## src/rtl/trigger_capture.sv

```systemverilog
// Trigger-and-capture block: waits for a ch6..ch8 pattern or a ch8 falling edge,
// records DEPTH samples of {ch3, ch4}, then replays them over a valid/ready port.
module trigger_capture #(
    parameter int         DEPTH        = 9,
    parameter logic [2:0] PATTERN      = 3'b101,
    parameter int         EDGE_HOLDOFF = 1
) (
    input  logic       clk,
    input  logic       rst,
    input  logic       arm,
    input  logic       mode,
    input  logic [2:0] trig_in,
    input  logic [1:0] data_in,
    output logic       rd_valid,
    output logic [1:0] rd_data,
    output logic       rd_last,
    input  logic       rd_ready,
    output logic       busy,
    output logic       led_r,
    output logic       led_g,
    output logic       led_b
);

    localparam int              PW        = $clog2(DEPTH + 1);
    localparam logic [PW-1:0]   LAST_IDX  = PW'(DEPTH - 1);
    localparam logic [3:0]      HOLD_LAST = 4'(EDGE_HOLDOFF - 1);

    typedef enum logic [2:0] {
        S_IDLE,
        S_ARMED,
        S_HOLDOFF,
        S_CAPTURE,
        S_DONE
    } state_t;

    state_t          r_state;
    state_t          w_nextState;
    logic            r_modeQ;
    logic            r_trigPrev;
    logic [PW-1:0]   r_wrPtr;
    logic [PW-1:0]   r_rdPtr;
    logic [3:0]      r_holdCnt;
    logic [1:0]      r_buf [DEPTH];
    logic            r_rdValid;
    logic [1:0]      r_rdData;
    logic            r_rdLast;
    logic            r_ledR;
    logic            r_ledG;
    logic            r_ledB;

    logic            w_trigger;
    logic            w_armAccept;
    logic            w_rdXfer;
    logic [PW-1:0]   w_rdNext;

    assign w_trigger   = r_modeQ ? (r_trigPrev & ~trig_in[0]) : (trig_in == PATTERN);
    assign w_armAccept = arm && ((r_state == S_IDLE) || (r_state == S_DONE));
    assign w_rdXfer    = (r_state == S_DONE) && r_rdValid && rd_ready;
    assign w_rdNext    = r_rdPtr + 1'b1;

    always_ff @(posedge clk) begin
        if (rst) begin
            r_state <= S_IDLE;
        end else begin
            r_state <= w_nextState;
        end
    end

    // arm in DONE outranks a same-cycle read transfer.
    always_comb begin
        w_nextState = r_state;
        case (r_state)
            S_IDLE: begin
                if (arm) w_nextState = S_ARMED;
            end
            S_ARMED: begin
                if (w_trigger) begin
                    if (r_modeQ && (EDGE_HOLDOFF != 0)) w_nextState = S_HOLDOFF;
                    else                                w_nextState = S_CAPTURE;
                end
            end
            S_HOLDOFF: begin
                if (r_holdCnt == HOLD_LAST) w_nextState = S_CAPTURE;
            end
            S_CAPTURE: begin
                if (r_wrPtr == LAST_IDX) w_nextState = S_DONE;
            end
            S_DONE: begin
                if (arm)                       w_nextState = S_ARMED;
                else if (w_rdXfer && r_rdLast) w_nextState = S_IDLE;
            end
            default: w_nextState = S_IDLE;
        endcase
    end

    always_ff @(posedge clk) begin
        if (r_state == S_CAPTURE) begin
            r_buf[r_wrPtr] <= data_in;
        end
    end

    always_ff @(posedge clk) begin
        if (rst) begin
            r_modeQ    <= 1'b0;
            r_trigPrev <= 1'b0;
            r_wrPtr    <= '0;
            r_rdPtr    <= '0;
            r_holdCnt  <= '0;
            r_rdValid  <= 1'b0;
            r_rdData   <= '0;
            r_rdLast   <= 1'b0;
            r_ledR     <= 1'b0;
            r_ledG     <= 1'b0;
            r_ledB     <= 1'b0;
        end else begin
            r_ledR <= (w_nextState == S_ARMED);
            r_ledB <= (w_nextState == S_HOLDOFF) || (w_nextState == S_CAPTURE);
            r_ledG <= (w_nextState == S_DONE);
            if (w_armAccept) begin
                r_modeQ    <= mode;
                r_trigPrev <= trig_in[0];
                r_wrPtr    <= '0;
                r_rdPtr    <= '0;
                r_holdCnt  <= '0;
                r_rdValid  <= 1'b0;
                r_rdData   <= '0;
                r_rdLast   <= 1'b0;
            end else begin
                case (r_state)
                    S_ARMED: begin
                        r_trigPrev <= trig_in[0];
                        r_holdCnt  <= '0;
                    end
                    S_HOLDOFF: begin
                        r_holdCnt <= r_holdCnt + 1'b1;
                    end
                    S_CAPTURE: begin
                        r_wrPtr <= r_wrPtr + 1'b1;
                        // Entry 0 is still being written on this edge when DEPTH is 1.
                        if (r_wrPtr == LAST_IDX) begin
                            r_rdPtr   <= '0;
                            r_rdValid <= 1'b1;
                            r_rdData  <= (DEPTH == 1) ? data_in : r_buf[0];
                            r_rdLast  <= (DEPTH == 1);
                        end
                    end
                    S_DONE: begin
                        if (w_rdXfer) begin
                            if (r_rdLast) begin
                                r_rdValid <= 1'b0;
                                r_rdLast  <= 1'b0;
                                r_rdData  <= '0;
                            end else begin
                                r_rdPtr  <= w_rdNext;
                                r_rdData <= r_buf[w_rdNext];
                                r_rdLast <= (w_rdNext == LAST_IDX);
                            end
                        end
                    end
                    default: ;
                endcase
            end
        end
    end

    assign rd_valid = r_rdValid;
    assign rd_data  = r_rdData;
    assign rd_last  = r_rdLast;
    assign busy     = (r_state != S_IDLE);
    assign led_r    = r_ledR;
    assign led_g    = r_ledG;
    assign led_b    = r_ledB;

endmodule

```

## config.mk

```make
export PLATFORM = asap7
export DESIGN_NAME = trigger_capture
export DESIGN_NICKNAME = d
export VERILOG_FILES = /design/src/rtl/trigger_capture.sv
export SDC_FILE = /design/constraint.sdc
export NUM_CORES = 1
export LEC_CHECK = 0
export BUFFER_PORTS_ARGS = -buffer_cell BUFx2_ASAP7_75t_R
export CAP_MARGIN = 20
export CORE_MARGIN = 1
export CORE_UTILIZATION = 39
export CORNER = TC
export CTS_CLUSTER_SIZE = 16
export DETAILED_ROUTE_END_ITERATION = 7
export PLACE_DENSITY_LB_ADDON = 0.25
export SYNTH_ARGS = -nofsm -noshare
export SYNTH_HDL_FRONTEND = slang
export SYNTH_SLANG_ARGS = --single-unit
```

## constraint.sdc

```tcl
# times in ps, capacitances in fF
create_clock -name clk -period 380 [get_ports clk]
set_clock_uncertainty 15 [all_clocks]
set_input_delay 19 -clock clk [delete_from_list [all_inputs] [get_ports clk]]
set_output_delay 19 -clock clk [all_outputs]
set_load 1 [all_outputs]
```

======== Word level (Yosys, flattened, before mapping) ========
Memories as Yosys holds them, arrays and structs flattened.
Cells that the tools add are included.
word-level totals
  bits in registers ....................... 24
  memory bits (writable) .................. 18
  input bits .............................. 10
  logic and storage cells ................. 79
  memories kept ........................... 1
memories
  memory  words  bits a word  read ports  clocked after Yosys merged registers in  write ports  line  source
  r_buf   9      2            2           0                                        1            43    logic [1:0] r_buf [DEPTH];
cells by class
  add/subtract/negate cells ............... 3
  equal/unequal tests ..................... 15
  mux-type cells .......................... 30
  bitwise logic cells ..................... 2
  reductions and logical operators ........ 16
operators by type and width
  kind                   count
  $mux W3                6
  $pmux W4 S2            2
  $pmux W3 S5            1
  $add A4 B1 Y4 const B  3
  $eq A3 B2 Y1 const B   4
  $mux W1                12
  $mux W4                3
  $eq A3 B3 Y1 const B   3
  $eq A4 B4 Y1 const B   2
  $ne A2 B2 Y1 const B   4
  $reduce_and A4 Y1      2
  $eq A3 B1 Y1 const B   2
  $mux W2                3
  $reduce_bool A2 Y1     3
  $logic_and A1 B1 Y1    4
  $logic_not A4 Y1       1
  $pmux W1 S2            2
  $pmux W2 S2            1
  $logic_not A3 Y1       1
  $reduce_and A3 Y1      1
  $reduce_bool A3 Y1     1
  $logic_or A1 B1 Y1     2
  $reduce_or A2 Y1       1
  $and A1 B1 Y1          1
  $not A1 Y1             1

======== Longest topological paths before layout ========
Gate-level depths: netlist of the first run.
  depth in word-level cells ............... 9
  gate-level depth with buffers ........... 7
  depth with buffers taken out ............ 5

======== Least setup slack after synthesis of the first run ========
OpenSTA, ideal clock, no wires.
  path type ............................... register to register
  start point ............................. register r_rdPtr[1]
  end point ............................... register r_rdData[1] (netlist: rd_data[1])
  library setup time ...................... 20.2 ps
  arrival ................................. 230.9 ps
  data required time ...................... 344.8 ps
  path slack .............................. 113.9 ps
  cell stages (with the launch flop) ...... 7
  clock period less this slack ............ 266.1 ps
  cells stage by stage .................... DFFHQNx1 BUFx6f OR3x2 XOR2x2 AND4x1 AO21x1 OA211x2
on the way
  word-level cells in the longest chain between the ends .. 5
RTL lines
  element                 line  source
  start, declared         41    logic [PW-1:0] r_rdPtr;
  start signal, assigned  154   r_rdPtr <= w_rdNext;
  $add A4 B1 Y4           59    assign w_rdNext = r_rdPtr + 1'b1;
  $mem_v2 Z9 W2           n/a
  $mux W2                 149   if (r_rdLast) begin
  $mux W2                 148   if (w_rdXfer) begin
  $pmux W2 S2             129   case (r_state)
  end signal, assigned    143   r_rdData <= (DEPTH == 1) ? data_in : r_buf[0];
  end signal, assigned    155   r_rdData <= r_buf[w_rdNext];
  end, declared           45    logic [1:0] r_rdData;
No other way between the ends. The select of a mux whose other input is x is not followed.
A chain may end at the register's enable or synchronous reset.

======== Final worst setup path of the first run ========
  start point ............................. register r_state[2]
  end point ............................... memory r_buf[7][0]
on the way
  word-level cells in the longest chain between the ends .. 3
RTL lines
  element                        line  source
  start, declared                36    state_t r_state;
  start signal, assigned         65    r_state <= w_nextState;
  $eq A3 B2 Y1                   97    if (r_state == S_CAPTURE) begin
  $mux W1                        97
  $mux W1 (implied by the code)  98    r_buf[r_wrPtr] <= data_in;
  end, declared                  43
No other way between the ends.

==> impl_metrics.py, run 1 <==
metrics = {
    "power_and_ir_drop": {
        "p_comb_share_pct": 10.1,
        "powerDensity_nw_per_um2": 6840,
        "power.internal_uw": 180,
        "p_leak_nw": 33.3,
        "p_seq_share_pct": 55.5,
        "p_sw_share_pct": 24.1,
        "vdd_drop_max_uv": 1550,
        "p_switching_uw": 57.3,
        "p_clk_share_pct": 34.3,
    },
    "synth": {
        "yosysTopAreaCell": "DFFHQNx1",
        "netlist.area_leader.share_pct": 38.2,
        "post_synth_instance_area_um2": 30.5,
        "yosys_most_used_dff": "DFFHQNx1",
        "ys_async_sr_fraction_pct": 0,
        "synthCells": 249,
        "synth.top_cells.by_count": "DFFHQNx1, INVx1, OA21x2",
        "synth_seq_cells": 40,
        "yosysWarnings": 1,
        "seq_area_frac_synth_pct": 38.2,
        "synth.distinct_cells": 31,
        "syn_nets": 259,
        "synth_most_common_cell": "DFFHQNx1",
        "ys_top_cells_by_area": "DFFHQNx1, OA21x2, NAND2x1",
        "syn_area_per_cell_um2": 0.122,
    },
    "timing": {
        "rsz0062_at_grt": "no",
        "slew_headroom_pct": 70.4,
        "tns_ps": 0,
        "period_needed_ps": 288,
        "report.final.setup_viol": 0,
        "report.final.slew_viol_count": 0,
        "max_freq_mhz": 3480,
        "fin_crit_sh_pct": 75.7,
        "tightest_slew_ps": 94.7,
        "setup_slack_ps": 92.4,
        "hold_viol": 0,
    },
    "cts": {
        "root_buffer": "BUFx2",
        "cts_tree": "built",
        "cts_max_level": 2,
        "clk_latency_ps": 55,
        "cts_buffer_depth": 2,
        "cts_resized": 0,
        "cts_setup_buffers": 0,
        "numCtsBuffers": 5,
        "cts.sinks": 40,
        "clk_pin_slew_ps": 40,
    },
    "critical_path": {
        "cp_data_required_time_ps": 406,
        "r2r_cells": 5,
        "critPathBufInv": 1,
        "critPathMaxStageDelay_ps": 90,
        "path_cells": "INVx3 > OR5x1 > OR3x2 > NAND2x1 > OA21x2",
        "crit_path_top_delay_cell": "DFFHQNx1",
        "critPathMaxFanout": 8,
        "cp_top_family": "simple AND/OR/NAND/NOR gates",
        "criticalPathCategory": "flip-flop to flip-flop",
        "cp.arrival_ps": 314,
        "endpoint_kind": "flip-flop",
        "startpoint_type": "flip-flop",
        "path_depth": 5,
    },
    "floorplanning": {
        "die_y_um": 10.8,
        "ioPinCount": 18,
        "die_area_um2": 118,
        "row_count": 32,
        "die_width_um": 10.8,
        "start_util_pct": 40.1,
        "core_area_um2": 76.0,
    },
    "drt": {
        "wl_per_cell_um": 1.65,
        "drt_iter0_markers": 52,
        "routed-wl-m4_um": 27,
        "wl_m2_um": 259,
        "via_per_inst": 6.27,
        "vias": 2158,
        "antenna_violating_nets_post_route": 0,
        "top_layer_used": "M5",
        "wirelength_um": 566,
        "route.m3.wl_um": 260,
        "drt_first_pass_iters": 4,
        "route.detailed.drc": 0,
    },
    "global_route": {
        "gr-total-overflow": 0,
        "grt_pass1_vias": 2010,
        "track_usage_pct": 6.06,
        "grt_max_degree": 18,
        "grt_pass1_wl_um": 941,
    },
    "flow_run": {
        "maxCapViolCount": 0,
    },
    "hold_path": {
        "worstHoldPathCells": 4,
        "hold_class": "input pin to flip-flop",
    },
    "finish": {
        "fillers": 417,
        "areaGrowthSynthToFinish_pct": 14.0,
        "drive_above_1_share_pct": 33.2,
        "antennaDiodeCount": 0,
        "nets": 289,
    },
    "placed_design": {
        "port-buffer-count": 17,
        "place_ws_ps": 97.2,
        "dp_hpwl_um": 423,
        "place.gp.congestion": 0.554,
    },
    "run_status": {
        "status": "complete, no violations",
    },
}
==> cell type report <==
type                            count  area [µm²]  share of cell area, %
Multi-Input combinational cell    169        16.5                   47.5
Sequential cell                    40        11.7                   33.6
Timing Repair Buffer               34        2.51                   7.21
Tap cell                           64        1.87                   5.37
Inverter                           29        1.33                   3.82
Clock buffer                        8       0.889                   2.56
==> sequential cells by signal, indices dropped and copies added (netlist names) <==
name	cells
r_buf	18
r_holdCnt	4
r_rdPtr	4
r_wrPtr	4
r_state	3
rd_data	2
led_r	1
r_modeQ	1
r_trigPrev	1
rd_last	1
rd_valid	1
==> worst min-delay path, delay by kind of cell <==
family                 cells  cell delay, ps
and+or+nand+nor            1               8
buffers and inverters      1              17
AOI/OAI and AO/OA          2              53
==> cell usage in the layout (no fill, tap or decap), types with 2 or more instances in the layout <==
cell type  synthesis  routed
OA21x2            24      24
OA211x2            8       8
INVx3              2       2
BUFx3              1       2
NOR2x1            20      20
OR3x2              2       2
NAND2x1           23      23
OR4x1              5       5
AND3x1            16      16
OR2x2              4       4
AO21x1            21      21
AND4x1             2       2
OAI21x1            4       4
AO32x1             2       2
OR3x1             13      13
AND5x1             3       3
AOI21x1            6       6
BUFx10             0       2
BUFx2              7      37
AND2x2             8       8
DFFHQNx1          40      40
INVx1             27      27
==> logic make-up (layout without fill, tap and decap cells) <==
kind of cell | Yosys count | count (layout) | share of synthesized area, %
simple gates | 98 | 98 | 29.2
flops | 40 | 40 | 38.2
xor+xnor | 2 | 2 | 1.05
compound gates | 69 | 69 | 23.9
buf+inv | 40 | 71 | 7.65
==> power by group through the flow <==
stage / sequential, mW / combinational (mW) / clock, mW
6_report: 0.132 / 0.0241 / 0.0816
2_1_floorplan: 0.137 / 0.0173 / 0
4_1_cts: 0.132 / 0.0241 / 0.0828
3_5_place_dp: 0.138 / 0.0215 / 0
5_1_grt: 0.132 / 0.0255 / 0.0873
3_3_place_gp: 0.138 / 0.0214 / 0
==> layer usage <==
layer  GRT usage (%)  vias up
M7                 0        -
M6                 0        0
M5              2.29        0
M4              1.44       22
M3              11.4       74
M2              14.5     1149
M1                 -      913
==> path summary, 6_finish.rpt <==
check | endpoint | slack [ps] | start
worst max-delay path | r_buf[7][0] | 92 | r_state[2]
worst min-delay path | rd_data[0] | 7 | rd_ready
worst max register to register | r_buf[7][0] | 92 | r_state[2]
worst min register to register | r_buf[6][0] | 49 | r_buf[6][0]
==> metrics by stage <==
stage | hold WS [ps] | instance area (µm²) | util, % | cells | total power [mW]
2_1_floorplan | -1.29 | 30.5 | - | 249 | 0.154
3_3_place_gp | 25.8 | 32.8 | 43.1 | 321 | 0.159
3_5_place_dp | 26.6 | 32.8 | 43.1 | 321 | 0.159
4_1_cts | 4.79 | 34.8 | 45.7 | 344 | 0.239
5_1_grt | 2.78 | 34.8 | 45.7 | 344 | 0.245
6_report | 6.87 | 34.8 | 45.7 | 344 | 0.238
==> what timing repair did <==
item | CTS | global route
endpoints found under the setup margin | 0 | 0
hold buffers | 15 | 0
hold endpoints to repair | 28 | 0
Power figures use the tool's default switching activity.
==> inputs of run 2 (changes only) <==
Settings changed: ABC_AREA from default to 1.
Clock period 380 ps to 270 ps, I/O delays scaled along.
==> run 2 against run 1 <==
Against the previous run:
- sequential power grew 41%
- sequential share of layout area shrank 2.5 points
- clock-buffer cell count shrank 1
- non-clock buffer count grew 4
- via count shrank 2.6%
- critical endpoint is now rd_last
- global-route usage shrank 0.51 points
- maximum frequency grew 10%
- critical path depth grew 3
- synthesized cell count grew 6.0%
- sequential cell count is the same
- final area grew 8.1%
==> impl_metrics.py, run 2 <==
metrics = {
    "drt": {
        "drt_first_pass_iters": 2,
        "via_per_inst": 5.68,
        "antenna_violating_nets_post_route": 0,
        "drt_iter0_markers": 40,
        "vias": 2102,
        "wl_per_cell_um": 1.40,
        "wirelength_um": 517,
        "route.detailed.drc": 0,
    },
    "timing": {
        "period_needed_ps": 261,
        "report.final.slew_viol_count": 0,
        "fin_crit_sh_pct": 96.7,
        "tns_ps": 0,
        "max_freq_mhz": 3830,
        "tightest_slew_ps": 71.7,
        "hold_viol": 0,
        "rsz0062_at_grt": "no",
        "slew_headroom_pct": 77.6,
        "report.final.setup_viol": 0,
    },
    "power_and_ir_drop": {
        "p_leak_nw": 36.4,
        "vdd_drop_max_uv": 3430,
        "powerDensity_nw_per_um2": 9590,
    },
    "finish": {
        "fin_util_pct": 46.7,
        "finalInstanceArea_um2": 37.6,
        "final_cell_mix": "DFFHQNx1, INVx1, BUFx2, NAND2x1, NOR2x1",
        "final_cells": 370,
        "areaGrowthSynthToFinish_pct": 16.4,
        "largest_reg_flops": 18,
        "nets": 313,
        "antennaDiodeCount": 0,
        "largest-register": "r_buf",
        "final_common_cell": "DFFHQNx1",
        "drive_above_1_share_pct": 32.6,
    },
    "cts": {
        "cts_buffer_depth": 2,
        "numCtsBuffers": 5,
        "root_buffer": "BUFx2",
        "cts_max_level": 2,
        "cts.sinks": 40,
        "clk_latency_ps": 55,
        "clk_pin_slew_ps": 40,
        "cts_tree": "built",
    },
    "critical_path": {
        "timing.rr.start": "r_state[2]",
        "critPathMaxStageDelay_ps": 78,
        "criticalPathCategory": "flip-flop to flip-flop",
        "endpoint_kind": "flip-flop",
        "critPathMaxFanout": 10,
        "r2r_cells": 8,
        "ff2ff_setup_slack_ps": 9,
        "path_cells": "INVx4 > AND3x4 > INVx4 > NOR2x2 > INVx2 > NAND2x2 > AND2x4 > OA21x2",
        "cp.arrival_ps": 291,
        "worstReg2RegEnd": "rd_last",
        "startpoint_type": "flip-flop",
        "cp_data_required_time_ps": 300,
        "crit_path_frequent_cell": "INVx4",
        "crit_path_top_delay_cell": "DFFHQNx1",
    },
    "synth": {
        "syn_area_per_cell_um2": 0.122,
        "ys_top_cells_by_area": "DFFHQNx1, NAND2x1, NOR2x1",
        "yosysWarnings": 1,
        "post_synth_instance_area_um2": 32.3,
        "syn_nets": 274,
        "synth_seq_cells": 40,
        "ys_async_sr_fraction_pct": 0,
        "netlist.area_leader.share_pct": 36.2,
        "yosys_most_used_dff": "DFFHQNx1",
        "yosysTopAreaCell": "DFFHQNx1",
        "synth.distinct_cells": 31,
        "synth.top_cells.by_count": "DFFHQNx1, INVx1, NAND2x1",
        "synthCells": 264,
        "seq_area_frac_synth_pct": 36.2,
    },
    "placed_design": {
        "placed_area_um2": 35.2,
        "dp_hpwl_um": 402,
        "port-buffer-count": 17,
        "place.gp.congestion": 0.532,
        "place_inst": 345,
    },
    "hold_path": {
        "hold_start": "rd_ready",
        "hold_class": "input pin to flip-flop",
        "worstHoldPathCells": 6,
        "min_to": "rd_valid",
    },
    "global_route": {
        "track_usage_pct": 5.55,
        "gr-total-overflow": 0,
        "grt_pass1_vias": 2041,
        "grt_max_degree": 14,
        "grt_pass1_wl_um": 888,
    },
    "floorplanning": {
        "ioPinCount": 18,
        "row_count": 33,
        "die_width_um": 11.1,
        "die_area_um2": 123,
        "start_util_pct": 40.2,
        "core_area_um2": 80.4,
        "die_y_um": 11.1,
    },
    "flow_run": {
        "maxCapViolCount": 0,
    },
    "run_status": {
        "status": "complete, no violations",
    },
}
[run 2: cell count changes in the layout (fill, tap and decap cells not counted), moves of 5 or more]
cell,delta
OA21x2,-8
AND3x1,-5
AND3x4,+5
AND2x2,+7
INVx1,+12
OA211x2,-7
NAND2x1,+11
OAI21x1,+10
AOI21x1,+10
OR3x1,-8
OR4x1,-5
[run 2: timing repair]
| item | 4_1_cts | 5_1_grt |
|---|---|---|
| setup endpoints to repair | 0 | 7 |
| endpoints found under the hold margin | 25 | 0 |
| setup buffers | 0 | 2 |
| hold buffers | 15 | 0 |
| gates resized for setup | 0 | 1 |
[run 2: power by group]
group | total (mW) | internal (mW) | switching [mW]
Sequential | 0.186 | 0.182 | 0.00410
Combinational | 0.0401 | 0.0194 | 0.0207
Clock | 0.134 | 0.0725 | 0.0613
[run 2: how the worst max path moves through the flow]
stage / end / slack (ps) / from
global placement: rd_last / 15 / r_state[2]
CTS: rd_data[1] / 5 / r_state[0]
floorplan: rd_last / 21 / r_state[2]
detailed placement: rd_data[0] / 10 / r_state[0]
global route: r_buf[3][0] / 0.5 / r_state[0]
finish: rd_last / 9 / r_state[2]
[run 2: through the flow]
| step | hold WS (ps) | worst slack [ps] | power (mW) |
|---|---|---|---|
| floorplan | -6.79 | 21.0 | 0.222 |
| global placement | 12.7 | 14.7 | 0.230 |
| detailed placement | 12.8 | 10.2 | 0.230 |
| CTS | 2.84 | 5.32 | 0.361 |
| global route | 4.65 | 0.537 | 0.371 |
| finish | 3.00 | 8.78 | 0.360 |
[run 2: per-layer routing]
metal | track usage (%) | vias to the layer above | routed length (µm)
M1 | - | 914 | -
M5 | 1.91 | 0 | 19
M3 | 10.9 | 51 | 251
M2 | 12.6 | 1117 | 227
M6 | 0 | 0 | 0
M4 | 1.64 | 20 | 19
M7 | 0 | - | 0
[run 2: cells by family (layout without fill, tap and decap cells)]
group	count (synthesis)	count (layout)	share of synthesized area (%)
xor gates and xnor gates	3	3	1.49
and+or+nand+nor	101	101	30.8
AOI/OAI and AO/OA	68	68	22.8
DFF	40	40	36.2
buffers and inverters	52	92	8.77
[run 2: critical path, delay by kind of cell (launching register included)]
family          cells  cell delay (ps)
buf+inv             3               38
simple gates        4               97
compound gates      1               20
flops               1               78
[run 2: layout make-up]
| type | instances | area (µm²) |
|---|---|---|
| Fill cell | 451 | 42.8 |
| Multi-Input combinational cell | 172 | 17.8 |
| Sequential cell | 40 | 11.7 |
| Timing Repair Buffer | 38 | 2.92 |
| Inverter | 46 | 2.20 |
| Tap cell | 66 | 1.92 |
| Clock buffer | 7 | 1.01 |
| Clock inverter | 1 | 0.0729 |
==> inputs of run 3 (changes only) <==
Clock period 270 ps to 218 ps, I/O delays scaled along.
==> run 3 against run 2 <==
Against the previous run:
- the run now ends with setup timing unresolved
- combinational power up 51%
- sequential power rose by 24%
- via count is 7.4% higher
- die area unchanged
- sequential share of layout area decreased by 3.9 points
- clock-buffer cell count grew 1
==> impl_metrics.py, run 3 (synthesis gave the netlist of run 2 again) <==
metrics = {
    "run_status": {
        "status": "finished with violations",
        "violations": "setup timing",
    },
    "critical_path": {
        "startpoint_type": "flip-flop",
        "cp.arrival_ps": 275,
        "endpoint_kind": "flip-flop",
        "criticalPathCategory": "flip-flop to flip-flop",
        "cp_data_required_time_ps": 245,
        "critPathMaxFanout": 7,
        "ff2ff_setup_slack_ps": -30,
    },
    "flow_run": {
        "maxCapViolCount": 0,
    },
    "power_and_ir_drop": {
        "powerDensity_nw_per_um2": 10100,
        "finalPower_uw": 433,
        "p_leak_nw": 47.8,
        "vdd_drop_max_uv": 3070,
    },
    "cts": {
        "cts_buffer_depth": 2,
        "cts.sinks": 40,
        "cts_max_level": 2,
        "root_buffer": "BUFx2",
        "cts_tree": "built",
        "clk_pin_slew_ps": 40,
        "clk_latency_ps": 55,
        "numCtsBuffers": 5,
    },
    "drt": {
        "drt_first_pass_iters": 4,
        "via_per_inst": 5.41,
        "route.m3.wl_um": 280,
        "wl_m2_um": 233,
        "drt_iter0_markers": 39,
        "antenna_violating_nets_post_route": 0,
        "wl_per_cell_um": 1.32,
        "route.detailed.drc": 0,
        "wirelength_um": 549,
        "vias": 2258,
        "routed-wl-m4_um": 15,
    },
    "finish": {
        "areaGrowthSynthToFinish_pct": 32.9,
        "finalInstanceArea_um2": 42.9,
        "final_common_cell": "BUFx3",
        "drive_above_1_share_pct": 45.0,
        "antennaDiodeCount": 0,
        "fin_util_pct": 53.4,
        "largest_reg_flops": 18,
        "largest-register": "r_buf",
        "final_cell_mix": "BUFx3, DFFHQNx1, BUFx2, INVx1, NAND2x1",
        "nets": 360,
    },
    "timing": {
        "setup_slack_ps": -29.8,
        "fin_crit_sh_pct": 114,
        "tns_ps": -808,
        "report.final.setup_viol": 40,
        "slew_headroom_pct": 83.1,
        "report.final.slew_viol_count": 0,
        "period_needed_ps": 248,
        "hold_viol": 0,
        "max_freq_mhz": 4040,
        "rsz0062_at_grt": "yes",
        "tightest_slew_ps": 54.2,
    },
    "floorplanning": {
        "die_width_um": 11.1,
        "start_util_pct": 40.2,
        "die_area_um2": 123,
        "row_count": 33,
        "die_y_um": 11.1,
        "core_area_um2": 80.4,
        "ioPinCount": 18,
    },
    "placed_design": {
        "place.gp.congestion": 0.521,
        "place_ws_ps": -32.5,
        "port-buffer-count": 17,
        "placed_area_um2": 39.2,
        "dp_hpwl_um": 427,
    },
    "global_route": {
        "grt_pass1_vias": 2324,
        "grt_max_degree": 13,
        "grt_pass1_wl_um": 953,
        "gr-total-overflow": 0,
        "track_usage_pct": 6.02,
    },
    "hold_path": {
        "hold_class": "input pin to flip-flop",
    },
}
run 3: cell count changes in the layout (fill, tap and decap cells not counted), sizes merged:
cell and delta:
NAND2 +1, BUF +47, INV -1
run 3: worst paths after layout:
check | from | end | cells past startpoint
setup / recovery | r_state[1] | r_buf[4][0] | 6
hold / removal | rd_ready | rd_valid | 6
setup reg to reg | r_state[1] | r_buf[4][0] | 6
hold reg to reg | r_buf[3][0] | r_buf[3][0] | 1
run 3: through the flow:
stage	hold slack [ps]	std cells
after detailed placement	9.42	385
after floorplan	-9.39	264
after global routing	2.29	417
after global placement	9.73	385
final	3.64	417
after CTS	2.38	413
run 3: area by class of cell:
| type | instances | area [µm²] |
|---|---|---|
| inverter | 46 | 2.35 |
| tap | 66 | 1.92 |
| fill | 437 | 37.5 |
| timing repair buffer | 84 | 7.22 |
| clock buffer | 8 | 0.889 |
| multi-input combinational | 173 | 18.8 |
| sequential | 40 | 11.7 |
run 3: timing repair:
action | CTS | global route
gates resized for setup | 11 | 9
hold buffers | 16 | 0
endpoints found under the hold margin | 25 | 0
gates cloned | 1 | 0
setup buffers | 3 | 4
endpoints found under the setup margin | 40 | 41
pin swaps | 17 | 11
run 3: worst max-delay path: stages (launching register included):
cell and delay [ps]:
DFFHQNx1 74, INVx4 16, AND3x4 33, AND3x4 38, NAND2x1 20, NAND2x1 14, OA21x2 23
run 3: layer usage:
| layer | vias to the layer above | global-route usage, % | part of all wire [%] |
|---|---|---|---|
| M3 | 42 | 12.8 | 51 |
| M2 | 1187 | 12.6 | 42 |
| M4 | 20 | 1.77 | 2.7 |
| M6 | 0 | 0 | 0 |
| M5 | 0 | 1.91 | 3.5 |
| M1 | 1009 | - | - |
| M7 | - | 0 | 0 |
run 3: report_power, final:
group | total [mW] | internal [mW] | switching (mW)
Clock | 0.142 | 0.0699 | 0.0719
Combinational | 0.0605 | 0.0318 | 0.0287
Sequential | 0.231 | 0.226 | 0.00520
Total | 0.433 | 0.327 | 0.106
